[src/rtl/pattern_sequencer_multi.sv]
// Multi-channel pattern sequencer: CHANNELS voices share one synchronous pattern ROM
// through a round-robin arbiter; each voice decodes NOTE / END / JUMP words.
module pattern_sequencer_multi #(
  parameter int CHANNELS = 4,
  parameter int ADDR_W   = 8
) (
  input  logic                       i_clk,
  input  logic                       i_rst,
  input  logic [CHANNELS-1:0]        i_start,
  input  logic [CHANNELS*ADDR_W-1:0] i_start_addr,
  input  logic [CHANNELS-1:0]        i_note_stb,
  output logic [CHANNELS-1:0]        o_note_valid,
  output logic [CHANNELS*6-1:0]      o_note_pitch,
  output logic [CHANNELS*5-1:0]      o_note_len,
  output logic [CHANNELS*4-1:0]      o_note_instrument,
  output logic [CHANNELS-1:0]        o_busy,
  output logic [CHANNELS-1:0]        o_done,
  output logic [ADDR_W-1:0]          o_rom_addr,
  input  logic [15:0]                i_rom_data,
  output logic [CHANNELS*2-1:0]      o_dbg_state,
  output logic [CHANNELS*ADDR_W-1:0] o_dbg_ptr
);

  // Handshake: i_note_stb is a one-cycle request honoured only in WAIT (never queued);
  // each accepted request ends in exactly one o_note_valid or o_done pulse unless an
  // i_start or reset intervenes. There is no back-pressure on the outputs.

  localparam int CH_W = (CHANNELS > 1) ? $clog2(CHANNELS) : 1;

  typedef enum logic [1:0] {
    S_IDLE  = 2'd0,
    S_WAIT  = 2'd1,
    S_PEND  = 2'd2,
    S_FETCH = 2'd3
  } ch_state_t;

  ch_state_t           state_q [CHANNELS];
  ch_state_t           state_d [CHANNELS];
  logic [ADDR_W-1:0]   ptr_q   [CHANNELS];
  logic [ADDR_W-1:0]   ptr_d   [CHANNELS];
  logic [CHANNELS-1:0] note_ld;
  logic [CHANNELS-1:0] done_d;
  logic [CH_W-1:0]     rr_q;
  logic [CH_W-1:0]     gnt_ch;
  logic                gnt_vld;
  logic                word_is_note;
  logic                word_is_jump;

  assign word_is_note = ~i_rom_data[15];
  assign word_is_jump = i_rom_data[15] & i_rom_data[14];

  // Round-robin search starting at rr_q, which always points just past the last grant.
  always_comb begin
    gnt_vld = 1'b0;
    gnt_ch  = '0;
    for (int k = 0; k < CHANNELS; k++) begin
      if (!gnt_vld && state_q[(int'(rr_q) + k) % CHANNELS] == S_PEND) begin
        gnt_vld = 1'b1;
        gnt_ch  = CH_W'((int'(rr_q) + k) % CHANNELS);
      end
    end
  end

  assign o_rom_addr = gnt_vld ? ptr_q[gnt_ch] : '0;

  // A channel sits in FETCH for exactly the one cycle its ROM word is on i_rom_data,
  // so the FETCH state itself is the response tag for that channel.
  always_comb begin
    note_ld = '0;
    done_d  = '0;
    for (int c = 0; c < CHANNELS; c++) begin
      state_d[c] = state_q[c];
      ptr_d[c]   = ptr_q[c];
      if (i_start[c]) begin
        state_d[c] = S_WAIT;
        ptr_d[c]   = i_start_addr[c*ADDR_W +: ADDR_W];
      end else begin
        case (state_q[c])
          S_IDLE: ;
          S_WAIT: if (i_note_stb[c]) state_d[c] = S_PEND;
          S_PEND: if (gnt_vld && int'(gnt_ch) == c) state_d[c] = S_FETCH;
          S_FETCH: begin
            if (word_is_note) begin
              note_ld[c] = 1'b1;
              ptr_d[c]   = ptr_q[c] + ADDR_W'(1);
              state_d[c] = S_WAIT;
            end else if (word_is_jump) begin
              ptr_d[c]   = i_rom_data[ADDR_W-1:0];
              state_d[c] = S_PEND;
            end else begin
              done_d[c]  = 1'b1;
              state_d[c] = S_IDLE;
            end
          end
          default: state_d[c] = S_IDLE;
        endcase
      end
    end
  end

  always_ff @(posedge i_clk or posedge i_rst) begin
    if (i_rst) begin
      for (int c = 0; c < CHANNELS; c++) begin
        state_q[c] <= S_IDLE;
        ptr_q[c]   <= '0;
      end
      rr_q              <= '0;
      o_note_valid      <= '0;
      o_done            <= '0;
      o_note_pitch      <= '0;
      o_note_len        <= '0;
      o_note_instrument <= '0;
    end else begin
      for (int c = 0; c < CHANNELS; c++) begin
        state_q[c] <= state_d[c];
        ptr_q[c]   <= ptr_d[c];
        if (note_ld[c]) begin
          o_note_pitch[c*6 +: 6]      <= i_rom_data[14:9];
          o_note_len[c*5 +: 5]        <= i_rom_data[8:4];
          o_note_instrument[c*4 +: 4] <= i_rom_data[3:0];
        end
      end
      if (gnt_vld) begin
        rr_q <= (int'(gnt_ch) == CHANNELS - 1) ? '0 : CH_W'(int'(gnt_ch) + 1);
      end
      o_note_valid <= note_ld;
      o_done       <= done_d;
    end
  end

  always_comb begin
    o_busy      = '0;
    o_dbg_state = '0;
    o_dbg_ptr   = '0;
    for (int c = 0; c < CHANNELS; c++) begin
      o_busy[c]                      = (state_q[c] != S_IDLE);
      o_dbg_state[c*2 +: 2]          = state_q[c];
      o_dbg_ptr[c*ADDR_W +: ADDR_W]  = ptr_q[c];
    end
  end

endmodule

[config.mk]
export PLATFORM = asap7
export DESIGN_NAME = pattern_sequencer_multi
export DESIGN_NICKNAME = d
export VERILOG_FILES = /design/src/rtl/pattern_sequencer_multi.sv
export SDC_FILE = /design/constraint.sdc
export NUM_CORES = 1
export LEC_CHECK = 0
export BUFFER_PORTS_ARGS = -buffer_cell BUFx2_ASAP7_75t_R
export CAP_MARGIN = 20
export CORE_MARGIN = 1.2
export CORE_UTILIZATION = 50
export CORNER = TC
export CTS_CLUSTER_DIAMETER = 50
export DETAILED_ROUTE_END_ITERATION = 8
export GPL_TIMING_DRIVEN = 0
export PLACE_DENSITY = 0.83
export REMOVE_ABC_BUFFERS = 1
export SETUP_SLACK_MARGIN = 30.0
export SLEW_MARGIN = 5
export SYNTH_ARGS = -nofsm -noshare
export SYNTH_HDL_FRONTEND = slang
export SYNTH_SLANG_ARGS = --single-unit
[constraint.sdc]
# times in ps, capacitances in fF
create_clock -name i_clk -period 340 [get_ports i_clk]
set_clock_uncertainty 15 [all_clocks]
set_input_delay 34 -clock i_clk [delete_from_list [all_inputs] [get_ports i_clk]]
set_output_delay 34 -clock i_clk [all_outputs]
set_load 2 [all_outputs]
[asap7_excerpts/config.mk]
# Some lines of asap7/config.mk
# A value set with ?= is a default, which the design's own settings replace.
export DONT_USE_CELLS          = *x1p*_ASAP7* *xp*_ASAP7*
export DONT_USE_CELLS          += SDF* ICG*
export IO_PLACER_H             ?= M4
export IO_PLACER_V             ?= M5
export PLACE_DENSITY ?= 0.60
export MIN_ROUTING_LAYER       ?= M2
export MIN_CLK_ROUTING_LAYER   ?= M4
export MAX_ROUTING_LAYER       ?= M7
[asap7_excerpts/tech.lef]
# Some lines of asap7/lef/asap7_tech_1x_201209.lef
LAYER M1
  TYPE ROUTING ;
  DIRECTION VERTICAL ;
  PITCH 0.036 ;
  WIDTH 0.018 ;
END M1
LAYER M2
  TYPE ROUTING ;
  DIRECTION HORIZONTAL ;
  WIDTH 0.018 ;
  PITCH 0.045 0.036 ;
END M2
LAYER M3
  TYPE ROUTING ;
  DIRECTION VERTICAL ;
  PITCH 0.036 ;
  WIDTH 0.018 ;
END M3
LAYER M4
  TYPE ROUTING ;
  DIRECTION HORIZONTAL ;
  PITCH 0.048 ;
  WIDTH 0.024 ;
END M4
LAYER M5
  TYPE ROUTING ;
  DIRECTION VERTICAL ;
  PITCH 0.048 ;
  WIDTH 0.024 ;
END M5
LAYER M6
  TYPE ROUTING ;
  DIRECTION HORIZONTAL ;
  PITCH 0.064 ;
  WIDTH 0.032 ;
END M6
LAYER M7
  TYPE ROUTING ;
  DIRECTION VERTICAL ;
  PITCH 0.064 ;
  WIDTH 0.032 ;
  TYPE ROUTING ;
  DIRECTION VERTICAL ;
END M7
# Some lines of asap7/lef/asap7sc7p5t_28_R_1x_220121a.lef
SITE asap7sc7p5t
  CLASS CORE ;
  SIZE 0.054 BY 0.270 ;
END asap7sc7p5t
[asap7_excerpts/setRC.tcl]
# Some lines of asap7/setRC.tcl
# Resistance in kohm and capacitance in fF, per um of wire. Final timing uses extracted values instead.
set_layer_rc -layer M2 -resistance 4.62311E-02 -capacitance 1.84542E-01
set_layer_rc -layer M3 -resistance 3.63251E-02 -capacitance 1.53955E-01
set_layer_rc -layer M4 -resistance 2.03083E-02 -capacitance 1.89434E-01
set_layer_rc -layer M5 -resistance 1.93005E-02 -capacitance 1.71593E-01
set_layer_rc -layer M6 -resistance 1.18619E-02 -capacitance 1.76146E-01
set_layer_rc -layer M7 -resistance 1.25311E-02 -capacitance 1.47030E-01
set_wire_rc -signal -resistance 3.23151E-02 -capacitance 1.73323E-01
set_wire_rc -clock -resistance 5.13971E-02 -capacitance 1.44549E-01
[asap7_excerpts/cells.lib]
/* Parts of the Liberty data used for synthesis and timing (excerpt, values as in the source). It
   holds, for a selection of cell families, the type with the most total area after synthesis of the
   first run. Some cells of the worst setup path after synthesis of the first run are included. Some
   of that path's arcs have their delay table, in full. Of an arc's conditions, only those that set
   its delay on the path are kept. The other tables are samples, cut to their first index points.
   All files have the units and conditions of the first. Other cells, attributes and tables are
   omitted. */
/* asap7/lib/NLDM/asap7sc7p5t_INVBUF_RVT_TT_nldm_220122.lib.gz */
library (asap7sc7p5t_INVBUF_RVT_TT_nldm_211120) {
  delay_model : table_lookup;
  capacitive_load_unit (1,ff);
  leakage_power_unit : "1pW";
  time_unit : "1ps";
  voltage_unit : "1V";
  nom_temperature : 25;
  nom_voltage : 0.7;
  operating_conditions (PVT_0P7V_25C) {
    process : 1;
    temperature : 25;
    voltage : 0.7;
  }
  lu_table_template (delay_template_7x7_x1) {
    variable_1 : input_net_transition;
    variable_2 : total_output_net_capacitance;
  }
  cell (INVx1_ASAP7_75t_R) {
    area : 0.04374;
    leakage_power () {
      value : 51.1588;
    }
    pin (Y) {
      direction : output;
      function : "!A";
    }
    pin (A) {
      direction : input;
      capacitance : 0.619928;
    }
  }
  cell (INVx8_ASAP7_75t_R) {
    area : 0.1458;
    pin (Y) {
      direction : output;
      function : "!A";
      timing () {
        related_pin : "A";
        timing_sense : negative_unate;
        timing_type : combinational;
        cell_fall (delay_template_7x7_x1) {
          index_1 ("5, 10, 20, 40, 80, 160, 320");
          index_2 ("5.76, 11.52, 23.04, 46.08, 92.16, 184.32, 368.64");
          values ( \
            "6.02523, 8.46187, 13.2697, 22.819, 41.8789, 80.0491, 156.379", \
            "7.63751, 10.2272, 15.1179, 24.5528, 43.5797, 81.736, 158.039", \
            "9.94705, 13.3265, 18.5526, 28.0653, 47.0798, 85.258, 161.507", \
            "12.9758, 17.6664, 24.704, 35.2353, 54.2503, 92.396, 168.591", \
            "16.8451, 23.3935, 33.096, 47.3367, 68.9732, 107.041, 183.292", \
            "21.7351, 30.5408, 43.8776, 63.523, 92.5812, 135.423, 211.993", \
            "27.2904, 39.5492, 58.0677, 84.9283, 124.825, 183.462, 270.099" \
          );
        }
      }
    }
    pin (A) {
      direction : input;
      capacitance : 4.61057;
    }
  }
}
/* asap7/lib/NLDM/asap7sc7p5t_OA_RVT_TT_nldm_211120.lib.gz */
library (asap7sc7p5t_OA_RVT_TT_nldm_211120) {
  lu_table_template (delay_template_7x7_x1) {
    variable_1 : input_net_transition;
    variable_2 : total_output_net_capacitance;
  }
  cell (OA211x2_ASAP7_75t_R) {
    area : 0.11664;
    pin (Y) {
      direction : output;
      function : "(A1 * B * C) + (A2 * B * C)";
      timing () {
        related_pin : "B";
        timing_sense : positive_unate;
        timing_type : combinational;
        when : "(A1 * A2 * C)";
        cell_fall (delay_template_7x7_x1) {
          index_1 ("5, 10, 20, 40, 80, 160, 320");
          index_2 ("1.44, 2.88, 5.76, 11.52, 23.04, 46.08, 92.16");
          values ( \
            "35.09, 39.0991, 45.5272, 56.2338, 75.6081, 113.393, 188.486", \
            "36.8354, 40.8781, 47.2683, 57.9714, 77.4708, 115.231, 190.341", \
            "40.1358, 44.159, 50.5925, 61.3056, 80.8182, 118.601, 193.693", \
            "47.7278, 51.6978, 58.1822, 68.9126, 88.4301, 126.244, 201.343", \
            "61.6576, 65.7377, 72.195, 82.9658, 102.491, 140.269, 215.308", \
            "82.877, 87.5061, 94.5731, 105.796, 125.486, 163.275, 238.28", \
            "113.474, 118.779, 126.622, 138.773, 158.961, 196.839, 271.905" \
          );
        }
      }
    }
    pin (A1) {
      direction : input;
      capacitance : 0.488092;
    }
    pin (A2) {
      direction : input;
      capacitance : 0.516908;
    }
    pin (B) {
      direction : input;
      capacitance : 0.393812;
    }
    pin (C) {
      direction : input;
      capacitance : 0.404454;
    }
  }
  cell (OA21x2_ASAP7_75t_R) {
    area : 0.10206;
    leakage_power () {
      value : 177.822;
    }
    pin (Y) {
      direction : output;
      function : "(A1 * B) + (A2 * B)";
    }
    pin (A1) {
      direction : input;
      capacitance : 0.554684;
    }
    pin (A2) {
      direction : input;
      capacitance : 0.584891;
    }
    pin (B) {
      direction : input;
      capacitance : 0.572654;
    }
  }
}
/* asap7/lib/NLDM/asap7sc7p5t_SEQ_RVT_TT_nldm_220123.lib */
library (asap7sc7p5t_SEQ_RVT_TT_nldm_220123) {
  power_lut_template (passive_power_template_7x1) {
    variable_1 : input_transition_time;
  }
  cell (DFFASRHQNx1_ASAP7_75t_R) {
    area : 0.37908;
    leakage_power () {
      value : 288.555;
    }
    pin (QN) {
      direction : output;
      function : "IQN";
    }
    pin (CLK) {
      direction : input;
      capacitance : 0.462899;
      internal_power () {
        when : "(!D * !RESETN * !SETN * !QN)";
        rise_power (passive_power_template_7x1) {
          index_1 ("5, 10");
          values ( \
            "0.267014, 0.264108" \
          );
        }
      }
    }
    pin (D) {
      direction : input;
      capacitance : 0.561679;
    }
    pin (RESETN) {
      direction : input;
      capacitance : 0.73979;
    }
    pin (SETN) {
      direction : input;
      capacitance : 1.07945;
    }
    ff (IQN,IQNN) {
      clear : "!SETN";
      clocked_on : "CLK";
      next_state : "!D";
      preset : "!RESETN";
    }
  }
}
/* asap7/lib/NLDM/asap7sc7p5t_SIMPLE_RVT_TT_nldm_211120.lib.gz */
library (asap7sc7p5t_SIMPLE_RVT_TT_nldm_211120) {
  lu_table_template (delay_template_7x7_x1) {
    variable_1 : input_net_transition;
    variable_2 : total_output_net_capacitance;
  }
  cell (OR2x2_ASAP7_75t_R) {
    area : 0.08748;
    leakage_power () {
      value : 150.186;
    }
    pin (Y) {
      direction : output;
      function : "(A) + (B)";
    }
    pin (A) {
      direction : input;
      capacitance : 0.506717;
    }
    pin (B) {
      direction : input;
      capacitance : 0.520764;
    }
  }
  cell (OR3x1_ASAP7_75t_R) {
    area : 0.08748;
    pin (Y) {
      direction : output;
      function : "(A) + (B) + (C)";
      timing () {
        related_pin : "C";
        timing_sense : positive_unate;
        timing_type : combinational;
        cell_fall (delay_template_7x7_x1) {
          index_1 ("5, 10, 20, 40, 80, 160, 320");
          index_2 ("0.72, 1.44, 2.88, 5.76, 11.52, 23.04, 46.08");
          values ( \
            "27.9606, 31.5357, 37.4773, 47.77, 66.8839, 104.335, 178.991", \
            "29.074, 32.6708, 38.621, 48.8835, 68.0187, 105.477, 180.134", \
            "31.1625, 34.7543, 40.6799, 50.9759, 70.111, 107.56, 182.219", \
            "34.8504, 38.4776, 44.4442, 54.7112, 73.8859, 111.315, 185.969", \
            "40.131, 43.9123, 50.0861, 60.5315, 79.814, 117.305, 191.944", \
            "47.9471, 51.9898, 58.5046, 69.3361, 88.8213, 126.511, 201.259", \
            "60.1479, 64.6324, 71.6151, 82.9485, 102.859, 140.383, 215.225" \
          );
        }
      }
    }
    pin (A) {
      direction : input;
      capacitance : 0.591509;
    }
    pin (B) {
      direction : input;
      capacitance : 0.553062;
    }
    pin (C) {
      direction : input;
      capacitance : 0.553348;
    }
  }
}
The excerpt's cells in the synthesized netlist of the first run

Instances and area:

| library cell     | number | total area (sq um) |
|---|---|---|
| DFFASRHQNx1      | 110    | 41.699 |
| OA21x2           | 75     | 7.654 |
| INVx1            | 131    | 5.730 |
| OR2x2            | 53     | 4.636 |
| OR3x1            | 41     | 3.587 |
| OA211x2          | 29     | 3.383 |
| INVx8            | 1      | 0.146 |
| other types (33) | 256    | 26.652 |
| all cells        | 696    | 93.487 |

Cell delays on the worst setup path before layout of the first run

OpenSTA, ideal clock, no wires.

Path type: register to output
Clock arrival at the launching flip-flop: 0.0 ps

Arcs:

| library cell | timing arc | edge in and out | slew at the input (ps) | fanout | output load (fF) | cell delay (ps) |
|---|---|---|---|---|---|---|
| DFFASRHQNx1  | CLK->QN    | rise->rise      | 0.0                    | 1      | 2.34             | 60.1 |
| BUFx12f      | A->Y       | rise->rise      | 34.5                   | 9      | 10.29            | 25.8 |
| INVx8        | A->Y       | rise->fall      | 13.7                   | 5      | 4.48             | 7.9 |
| OA211x2      | B->Y       | fall->fall      | 7.7                    | 1      | 0.58             | 33.7 |
| OA21x2       | A2->Y      | fall->fall      | 12.7                   | 3      | 3.51             | 30.7 |
| OR3x1        | C->Y       | fall->fall      | 18.2                   | 1      | 1.20             | 33.2 |
| BUFx6f       | A->Y       | fall->fall      | 15.2                   | 9      | 9.79             | 24.4 |
| BUFx12f      | A->Y       | fall->fall      | 15.8                   | 10     | 9.38             | 21.7 |
| NAND2x1      | B->Y       | fall->rise      | 10.9                   | 1      | 0.44             | 9.3 |
| AO32x2       | B1->Y      | rise->rise      | 20.6                   | 1      | 2.00             | 34.8 |

Data arrival time: 281.4 ps
Data required time: 291.0 ps
Setup slack: 9.6 ps

==> results of run 1 <==
[power by group through the flow]
stage               Clock [W]  Combinational (W)  Sequential (W)
CTS                  0.000222           0.000682        0.000571
finish               0.000222           0.000695        0.000570
global route         0.000234           0.000724        0.000576
floorplan                   0           0.000416        0.000585
global placement            0           0.000612        0.000595
detailed placement          0           0.000621        0.000594
[synth_stat cells, types with 2 or more instances]
library cell  count  area share [%]
AO32x2            8             1.1
NOR3x1            3            0.51
DFFASRHQNx1     110              45
AO221x1           7             1.1
INVx1           131             6.1
OA21x2           75             8.2
OR4x2             2            0.25
AOI211x1          2            0.37
OR4x1             7            0.76
OA211x2          29             3.6
INVx2             3            0.19
OR2x2            53             5.0
NAND2x1          44             4.1
NOR2x1            9            0.84
BUFx2            25             1.9
BUFx6f            5            0.78
XNOR2x2          14             2.4
BUFx3             6            0.56
OR3x1            41             3.8
BUFx12f           2            0.56
AOI21x1          16             2.0
OAI21x1          11             1.4
AO21x1           49             4.6
AND3x1           15             1.4
AO32x1            4            0.50
AND2x2            8            0.75
OAI22x1           4            0.62
[critical path: stages, from the launching register on]
cell	delay (ps)
DFFASRHQNx1	60
BUFx3	26
INVx8	9
OA211x2	35
OA21x2	36
OR3x4	59
NAND2x1	17
AO32x2	32
BUFx3	20
[metrics by stage]
step           total power (W)  hold slack (ps)  std cells  setup TNS [ps]  setup slack (ps)
3_3_place_gp           0.00121             46.6       1043          -14945              -107
3_5_place_dp           0.00122             43.3       1046           -4030             -85.8
5_1_grt                0.00153            0.176       1196            -687             -87.2
2_1_floorplan          0.00100             14.5        766            -668             -40.5
4_1_cts                0.00147            0.104       1177            -571             -75.6
6_report               0.00149             2.78       1196            -604             -78.1
[repair_timing]
item | CTS | global route
setup endpoints to repair | 102 | 46
hold buffers | 88 | 4
setup buffers | 25 | 15
cloned | 2 | 0
pin swaps | 15 | 8
endpoints found under the hold margin | 128 | 8
resized for setup | 29 | 2
[area by class of cell]
cell class,instances,area (um^2),area share [%]
Tie cell,110,4.81,3.85
Tap cell,100,2.92,2.33
Multi-Input combinational cell,410,42.0,33.6
Sequential cell,110,41.7,33.4
Clock inverter,6,1.33,1.06
Inverter,138,6.49,5.19
Clock buffer,10,1.12,0.898
Timing Repair Buffer,312,24.6,19.6
[path summary, 6_finish.rpt]
check,from,endpoint,slack [ps],cells past startpoint
setup / recovery,o_dbg_state[1],o_rom_addr[4],-78,8
hold / removal,i_start_addr[23],o_dbg_ptr[23],3,5
setup reg to reg,o_dbg_state[1],o_dbg_state[6],-8,9
hold reg to reg,o_note_len[10],o_note_len[10],55,2
max in group asynchronous,i_rst,o_dbg_ptr[12],175,9
min in group asynchronous,i_rst,o_dbg_ptr[27],14,6
[routing by layer]
metal	global-route usage (%)	up-vias	wire (um)
M7	0	-	0
M6	0	0	0
M5	4.14	0	122
M4	3.09	136	323
M3	24.0	725	1270
M2	25.4	4414	831
M1	-	2963	-
[state kept, by name, summed over array words and instances, names as in the netlist]
name / cells
rr_q: 2
o_dbg_state: 8
o_note_len: 20
o_dbg_ptr: 32
o_done: 4
o_note_instrument: 16
o_note_pitch: 24
o_note_valid: 4
[logic make-up after synthesis]
| kind of cell | Yosys count | share of synthesized area, % |
|---|---|---|
| AOI/OAI and AO/OA | 208 | 24.0 |
| xor gates and xnor gates | 14 | 2.40 |
| buffers and inverters | 177 | 10.8 |
| DFF | 110 | 44.6 |
| other | 1 | 0.0468 |
| and+or+nand+nor | 186 | 18.2 |
==> flow_metrics.py, run 1 <==
metrics = {
    "setup_path": {
        "cp-end-kind": "output port",
        "cp_max_fo": 5,
        "critPathKind": "register to output port",
        "crit_arrival_ps": 369,
        "worstSetupStartpointType": "register",
        "required_ps": 291,
    },
    "route": {
        "vias": 8238,
        "post-route-drc-count": 0,
        "drtPass1Iterations": 4,
        "drt_wl_total_um": 2540,
        "postRouteAntennaNets": 0,
        "post_drt_via_cell_ratio": 6.89,
        "drtIter0Drc": 190,
        "avgRoutedWirePerCell_um": 2.13,
    },
    "finish": {
        "antenna_cells": 0,
        "final_common_cell": "BUFx2",
        "drive_gt1_share_pct": 49.5,
        "fillers": 990,
        "final_nets": 1149,
        "stdcell_area_um2": 125,
        "finish.utilization_pct": 68.0,
        "final_cell_mix": "BUFx2 (260), INVx1 (126), DFFASRHQNx1 (110), TIEHIx1 (110), OA21x2 (75)",
        "syn2layout_area_growth_pct": 33.7,
    },
    "status": {
        "violations": "negative setup slack",
        "status": "complete, but fails checks",
    },
    "power_and_ir_drop": {
        "share_seq_of_total_power_pct": 38.3,
        "pwr-share-comb_pct": 46.7,
        "p_sw_share_pct": 37.2,
        "peakVddDrop_v": 0.00407,
        "intPower_w": 0.000933,
        "switchingPower_w": 0.000554,
        "p_leak_nw": 92.0,
        "p_per_area_nw_per_um2": 11900,
        "pwr-share-clk_pct": 14.9,
    },
    "timing": {
        "timing.fmax_ghz": 2.39,
        "period_needed_ps": 418,
        "worst_pin_slew_ps": 131,
        "period_share_pct": 123,
        "final.setup.worst_slack_ps": -78.1,
        "hold_viol": 0,
        "max_slew_margin_pct": 59.1,
        "slew_viol_final": 0,
        "setup-violations-final": 9,
        "rsz0062_at_grt": "yes",
    },
    "die": {
        "core_um2": 184,
        "initial_core_util_pct": 50.9,
        "die_w_um": 16.1,
        "ios": 178,
        "die_y_um": 16.1,
        "dieArea_um2": 258,
        "rows": 50,
    },
    "grt": {
        "grt-ovfl-total": 0,
        "grt_pass1_wl_um": 3810,
        "grt_start_max_net_pins": 34,
        "grt_pass1_vias": 7338,
        "grt_usage_pct": 11.6,
    },
    "flow_run": {
        "drv_cap": 0,
    },
    "synth": {
        "synth-seq-cells": 110,
        "synth_cells": 696,
        "synthDistinctLibCells": 40,
        "seq_area_frac_synth_pct": 44.6,
        "ys_warn_count": 1,
        "syn_area_um2": 93.5,
        "synthArstFlopShare_pct": 100,
        "synth_ff_type": "DFFASRHQNx1",
        "syn_area_per_cell_um2": 0.134,
    },
    "clock_tree": {
        "clkTransAtPathRegs_ps": 36,
        "cts_tree": "built",
        "numCtsBuffers": 9,
        "cts_num_sinks": 110,
        "clk_latency_ps": 70,
        "htree_levels": 3,
        "clock-root-buffer": "BUFx4",
        "clk_path_buf_depth": 2,
    },
    "placed_design": {
        "place_congestion": 0.631,
        "postPlaceCellArea_um2": 111,
        "portBuffers": 177,
        "hpwl_um": 1760,
    },
    "hold_path": {
        "worstHoldPathType": "primary input to register",
    },
}
Power figures use the tool's default switching activity.
==> run 2: changes to the inputs <==
--- a/config.mk
+++ b/config.mk
@@ -13,7 +13,7 @@
 export CTS_CLUSTER_DIAMETER = 50
 export DETAILED_ROUTE_END_ITERATION = 8
 export GPL_TIMING_DRIVEN = 0
-export PLACE_DENSITY = 0.83
+export PLACE_DENSITY = 0.76
 export REMOVE_ABC_BUFFERS = 1
 export SETUP_SLACK_MARGIN = 30.0
 export SLEW_MARGIN = 5
==> constraint.sdc (replaced) <==
# times in ps, capacitances in fF
create_clock -name i_clk -period 420 [get_ports i_clk]
set_clock_uncertainty 15 [all_clocks]
set_input_delay 42 -clock i_clk [delete_from_list [all_inputs] [get_ports i_clk]]
set_output_delay 42 -clock i_clk [all_outputs]
set_load 2 [all_outputs]
==> run 2 against run 1 <==
The flow still finishes with violations (negative setup slack). Sequential share of layout area rose by 1.3 points. Power down 21%. Flip-flop and latch count did not move. Register-to-register slack better by 57 ps. Non-clock buffer count shrank 53. Clock-buffer cell count is the same. Critical path type unchanged. Highest routed layer unchanged.
==> flow_metrics.py, run 2 (synthesis gave the netlist of run 1 again) <==
metrics = {
    "hold_path": {
        "hold_start": "i_start_addr[27]",
        "holdPathStages": 3,
        "worstHoldPathType": "primary input to register",
    },
    "setup_path": {
        "required_ps": 363,
        "critPathKind": "register to output port",
        "worstSetupStartpointType": "register",
        "reg2regPathDepth": 5,
        "crit_arrival_ps": 364,
        "crit_start": "o_dbg_state[3]",
        "cp-end-kind": "output port",
        "cp_max_fo": 5,
        "reg2reg_from": "o_dbg_state[6]",
    },
    "power_and_ir_drop": {
        "p_per_area_nw_per_um2": 9740,
        "power.total_w": 0.00117,
        "p_leak_nw": 86.6,
        "peakVddDrop_v": 0.00308,
    },
    "finish": {
        "largest_reg_flops": 32,
        "antenna_cells": 0,
        "final_common_cell": "BUFx2",
        "drive_gt1_share_pct": 46.2,
        "final_cell_mix": "BUFx2 (228), INVx1 (128), DFFASRHQNx1 (110), TIEHIx1 (110), OA21x2 (75)",
        "syn2layout_area_growth_pct": 28.6,
        "final_nets": 1096,
    },
    "die": {
        "dieArea_um2": 258,
        "initial_core_util_pct": 50.9,
        "die_w_um": 16.1,
        "core_um2": 184,
        "rows": 50,
        "ios": 178,
        "die_y_um": 16.1,
    },
    "route": {
        "postRouteAntennaNets": 0,
        "drtIter0Drc": 265,
        "avgRoutedWirePerCell_um": 2.17,
        "vias": 7891,
        "drt_wl_total_um": 2480,
        "post_drt_via_cell_ratio": 6.90,
        "post-route-drc-count": 0,
        "drtPass1Iterations": 4,
    },
    "status": {
        "violations": "negative setup slack",
        "status": "complete, but fails checks",
    },
    "grt": {
        "grt-ovfl-total": 0,
        "grt_usage_pct": 11.6,
        "grt_pass1_wl_um": 3820,
        "grt_pass1_vias": 7191,
        "grt_start_max_net_pins": 45,
    },
    "clock_tree": {
        "clock-root-buffer": "BUFx4",
        "numCtsBuffers": 9,
        "cts_num_sinks": 110,
        "clkTransAtPathRegs_ps": 33,
        "cts_tree": "built",
        "htree_levels": 3,
        "clk_path_buf_depth": 2,
        "clk_latency_ps": 69,
    },
    "timing": {
        "period_share_pct": 100,
        "rsz0062_at_grt": "yes",
        "hold_viol": 0,
        "final.setup.worst_slack_ps": -0.840,
        "period_needed_ps": 421,
        "worst_pin_slew_ps": 141,
        "setup-violations-final": 2,
        "slew_viol_final": 0,
        "fin_hold_ws_ps": 3.62,
        "max_slew_margin_pct": 55.8,
        "timing.fmax_ghz": 2.38,
    },
    "placed_design": {
        "place_congestion": 0.581,
        "hpwl_um": 1750,
        "portBuffers": 177,
    },
    "flow_run": {
        "drv_cap": 0,
    },
}
run 2: final cells by class:
type                            count  area, um^2
Fill cell                        1055        63.5
Clock buffer                       10       0.991
Clock inverter                      6       0.860
Tap cell                          100        2.92
Inverter                          138        6.37
Timing Repair Buffer              259        20.6
Multi-Input combinational cell    410        42.0
Sequential cell                   110        41.7
Tie cell                          110        4.81
run 2: repair_timing:
item	in CTS	in global routing
setup buffers	20	1
pin swaps	12	6
hold buffers	57	1
gates cloned	2	0
endpoints found under the setup margin	9	18
endpoints found under the hold margin	120	1
resized for setup	15	3
run 2: power breakdown:
group	total (W)	internal [W]	switching, W
Clock	0.000165	0.0000511	0.000114
Sequential	0.000466	0.000411	0.0000544
Combinational	0.000540	0.000272	0.000268
Total	0.00117	0.000735	0.000436
run 2: path summary, 6_finish.rpt:
path | slack (ps) | end
setup / recovery | -0.8 | o_rom_addr[4]
hold / removal | 4 | o_dbg_ptr[27]
setup reg to reg | 50 | o_note_instrument[15]
hold reg to reg | 55 | o_note_pitch[19]
max in group asynchronous | 308 | o_note_instrument[1]
min in group asynchronous | 7 | o_note_pitch[21]
run 2: stage by stage:
| stage | cell area [um^2] | utilization, % | setup TNS (ps) | instances | setup slack, ps |
|---|---|---|---|---|---|
| detailed placement | 111 | 60.6 | -129 | 1046 | -14.3 |
| finish | 120 | 65.4 | -1.51 | 1143 | -0.840 |
| global placement | 110 | 60.0 | -3134 | 1043 | -34.1 |
| global route | 120 | 65.4 | -75.3 | 1143 | -11.3 |
| floorplan | 94.5 | - | 0 | 766 | 31.5 |
| CTS | 120 | 65.3 | -1.46 | 1141 | -0.766 |
run 2: layer usage:
layer / vias to the layer above / wire length, um / share of wire [%] / global-route usage [%]
M1: 2857 / - / - / -
M3: 633 / 1180 / 48 / 22.6
M5: 0 / 119 / 4.8 / 4.04
M2: 4276 / 888 / 36 / 27.3
M7: - / 0 / 0 / 0
M6: 0 / 0 / 0 / 0
M4: 125 / 290 / 12 / 3.05
run 2: critical path: stages (launching register included):
cell	delay (ps)
DFFASRHQNx1	72
BUFx3	27
OA211x2	31
OA21x2	36
OR3x4	58
NAND2x1	14
AO32x2	35
BUFx6f	18
==> run 3: changes to the inputs <==
--- a/config.mk
+++ b/config.mk
@@ -5,6 +5,7 @@
 export SDC_FILE = /design/constraint.sdc
 export NUM_CORES = 1
 export LEC_CHECK = 0
+export ABC_AREA = 1
 export BUFFER_PORTS_ARGS = -buffer_cell BUFx2_ASAP7_75t_R
 export CAP_MARGIN = 20
 export CORE_MARGIN = 1.2
@@ -13,9 +14,10 @@
 export CTS_CLUSTER_DIAMETER = 50
 export DETAILED_ROUTE_END_ITERATION = 8
 export GPL_TIMING_DRIVEN = 0
-export PLACE_DENSITY = 0.76
+export PLACE_DENSITY = 0.75
 export REMOVE_ABC_BUFFERS = 1
 export SETUP_SLACK_MARGIN = 30.0
+export SKIP_CTS_REPAIR_TIMING = 1
 export SLEW_MARGIN = 5
 export SYNTH_ARGS = -nofsm -noshare
 export SYNTH_HDL_FRONTEND = slang
==> run 3 against run 2 <==
The flow still finishes with violations (negative setup slack). Critical path type unchanged. Register-to-register slack lost 18 ps. Flip-flop and latch count unchanged. Global-route usage shrank 1.4 points. Via count increased by 8.6%. Sequential power up 32%. Synthesized cell count is 14% higher. Area after synthesis up 12%. Critical endpoint is now o_rom_addr[3]. Combinational power rose to 3.3 times the previous value.
==> flow_metrics.py, run 3 <==
metrics = {
    "synth": {
        "synth_ff_type": "DFFASRHQNx1",
        "yosysTopAreaCell": "DFFASRHQNx1",
        "synth_common_cells": "INVx1 (129), DFFASRHQNx1 (110), NOR2x1 (109)",
        "yosys.area.top_type_share_pct": 39.8,
        "synth_area_leaders": "DFFASRHQNx1 (40%), NOR2x1 (9.1%), OAI21x1 (7.0%)",
        "syn_area_per_cell_um2": 0.132,
        "synth_cells": 791,
        "synthArstFlopShare_pct": 100,
        "ys_warn_count": 1,
        "syn_area_um2": 105,
        "synthDistinctLibCells": 37,
        "seq_area_frac_synth_pct": 39.8,
        "post-synth-top-count-cell": "INVx1",
        "synth-seq-cells": 110,
    },
    "finish": {
        "drive_gt1_share_pct": 35.4,
        "final_nets": 1272,
        "syn2layout_area_growth_pct": 33.0,
        "antenna_cells": 0,
        "final_common_cell": "BUFx2",
        "fillers": 1129,
        "final_cell_mix": "BUFx2 (269), INVx1 (126), DFFASRHQNx1 (110), TIEHIx1 (110), NOR2x1 (109)",
        "largest_reg_flops": 32,
    },
    "setup_path": {
        "crit_path_cell_trace": "BUFx6f -> BUFx12f -> XOR2x1 -> AOI21x1 -> NOR2x2 -> NAND2x1 -> AOI21x1 -> BUFx10 -> BUFx6f -> AOI211x1 -> OAI21x1 -> AOI21x1 -> BUFx3",
        "crit_start": "rr_q[0]",
        "crit_top_cell": "AOI21x1",
        "critPathMaxStageDelay_ps": 71,
        "reg2regPathDepth": 12,
        "cp_max_fo": 5,
        "critPathKind": "register to output port",
        "crit_arrival_ps": 433,
        "worst-path-buf-inv": 5,
        "reg2reg_from": "rr_q[0]",
        "crit_path_top_delay_cell": "DFFASRHQNx1",
        "required_ps": 363,
        "cp-end-kind": "output port",
        "crit_path_end": "o_rom_addr[3]",
        "reg2reg_slack_ps": 31,
        "worstSetupStartpointType": "register",
        "critPathTopFamily": "buffers and inverters",
        "cp.depth": 13,
        "reg2reg_to": "o_dbg_state[4]",
    },
    "timing": {
        "period_needed_ps": 490,
        "slew_viol_final": 0,
        "timing.fmax_ghz": 2.04,
        "rsz0062_at_grt": "yes",
        "setup_tns_ps": -533,
        "worst_pin_slew_ps": 188,
        "final.setup.worst_slack_ps": -70.2,
        "max_slew_margin_pct": 41.2,
        "setup-violations-final": 8,
        "hold_viol": 0,
        "period_share_pct": 117,
    },
    "grt": {
        "grt_start_max_net_pins": 46,
        "grt_usage_pct": 10.2,
        "grt_pass1_wl_um": 3740,
        "grt-ovfl-total": 0,
        "grt_pass1_vias": 7130,
    },
    "hold_path": {
        "holdPathStages": 3,
        "worstHoldPathType": "primary input to register",
    },
    "die": {
        "rows": 53,
        "ios": 178,
        "initial_core_util_pct": 50.8,
        "die_y_um": 16.9,
        "core_um2": 206,
        "die_w_um": 16.9,
        "dieArea_um2": 285,
    },
    "clock_tree": {
        "clkTransAtPathRegs_ps": 37,
        "htree_levels": 3,
        "clk_latency_ps": 71,
        "cts_num_sinks": 110,
        "numCtsBuffers": 9,
        "clk_path_buf_depth": 2,
        "clock-root-buffer": "BUFx4",
        "cts_tree": "built",
    },
    "status": {
        "status": "complete, but fails checks",
        "violations": "negative setup slack",
    },
    "power_and_ir_drop": {
        "pwr-share-comb_pct": 69.3,
        "peakVddDrop_v": 0.00738,
        "share_seq_of_total_power_pct": 23.7,
        "p_leak_nw": 94.2,
        "switchingPower_w": 0.00123,
        "p_sw_share_pct": 47.5,
        "p_per_area_nw_per_um2": 18600,
        "pwr-share-clk_pct": 7.0,
        "intPower_w": 0.00136,
    },
    "placed_design": {
        "portBuffers": 177,
        "hpwl_um": 1840,
        "place_congestion": 0.556,
        "pre_cts_ws_ps": -156,
    },
    "route": {
        "post_drt_via_cell_ratio": 6.47,
        "drtPass1Iterations": 4,
        "vias": 8573,
        "post-route-drc-count": 0,
        "drt_wl_total_um": 2610,
        "postRouteAntennaNets": 0,
        "avgRoutedWirePerCell_um": 1.97,
        "drtIter0Drc": 142,
    },
    "flow_run": {
        "drv_cap": 0,
    },
}
## run 3: changes by cell type after synthesis, moves of 27 or more
cell     previous run  this run
AO21x1             49        81
AOI21x1            16        54
NOR2x1              9       109
OA21x2             75        10
OAI21x1            11        63
OR2x2              53         2
OR3x1              41        14
## run 3: worst min path at each step
stage          slack, ps            from               end
2_1_floorplan         33      i_start[1]     o_dbg_ptr[14]
3_3_place_gp          48   o_dbg_ptr[10]     o_dbg_ptr[10]
3_5_place_dp          49   o_dbg_ptr[10]     o_dbg_ptr[10]
4_1_cts              -29           i_rst     o_dbg_ptr[19]
5_1_grt              0.8  i_rom_data[14]  o_note_pitch[23]
6_report               4  i_rom_data[14]  o_note_pitch[23]
## run 3: cell families (layout without fill, tap and decap cells)
group,after synthesis,count (layout),share of synthesized area [%]
compound gates,263,263,28.8
simple gates,229,229,20.0
buf+inv,185,504,10.8
flops,110,110,39.8
xor+xnor,3,3,0.473
other cells,1,110,0.0417
## run 3: tightest hold or removal path, delay by kind of cell
family | cells | cell delay [ps]
AO/OA/AOI/OAI | 1 | 25
buffers and inverters | 2 | 41
## run 3: layout make-up
type	instances	area, um^2	area share [%]
Tie cell	110	4.81	3.45
Multi-Input combinational cell	495	51.7	37.1
Clock inverter	6	1.33	0.952
Timing Repair Buffer	350	29.1	20.9
Clock buffer	10	1.12	0.806
Sequential cell	110	41.7	29.9
Tap cell	106	3.09	2.22
Inverter	138	6.50	4.67
## run 3: power groups by stage
stage               clock network, W  logic, W  registers, W
floorplan                          0   0.00109      0.000624
global placement                   0   0.00141      0.000644
detailed placement                 0   0.00143      0.000643
CTS                         0.000183   0.00144      0.000633
global route                0.000193   0.00187      0.000624
finish                      0.000181   0.00180      0.000614
## run 3: metal layers
layer / track usage, % / wire [um] / vias up
M6: 0 / 0 / 0
M3: 19.9 / 1280 / 549
M1: - / - / 3296
M5: 2.24 / 73 / 0
M7: 0 / 0 / -
M2: 24.5 / 953 / 4641
M4: 3.18 / 307 / 87
## run 3: stage by stage
| step | total power, W | area [um^2] | hold slack (ps) | utilization (%) | std cells |
|---|---|---|---|---|---|
| final | 0.00259 | 139 | 3.90 | 67.5 | 1325 |
| after detailed placement | 0.00208 | 122 | 48.8 | 58.9 | 1139 |
| after global placement | 0.00205 | 120 | 48.4 | 58.4 | 1136 |
| after global routing | 0.00269 | 139 | 0.764 | 67.5 | 1325 |
| after floorplan | 0.00171 | 104 | 33.0 | - | 853 |
| after CTS | 0.00225 | 124 | -29.2 | 60.1 | 1155 |
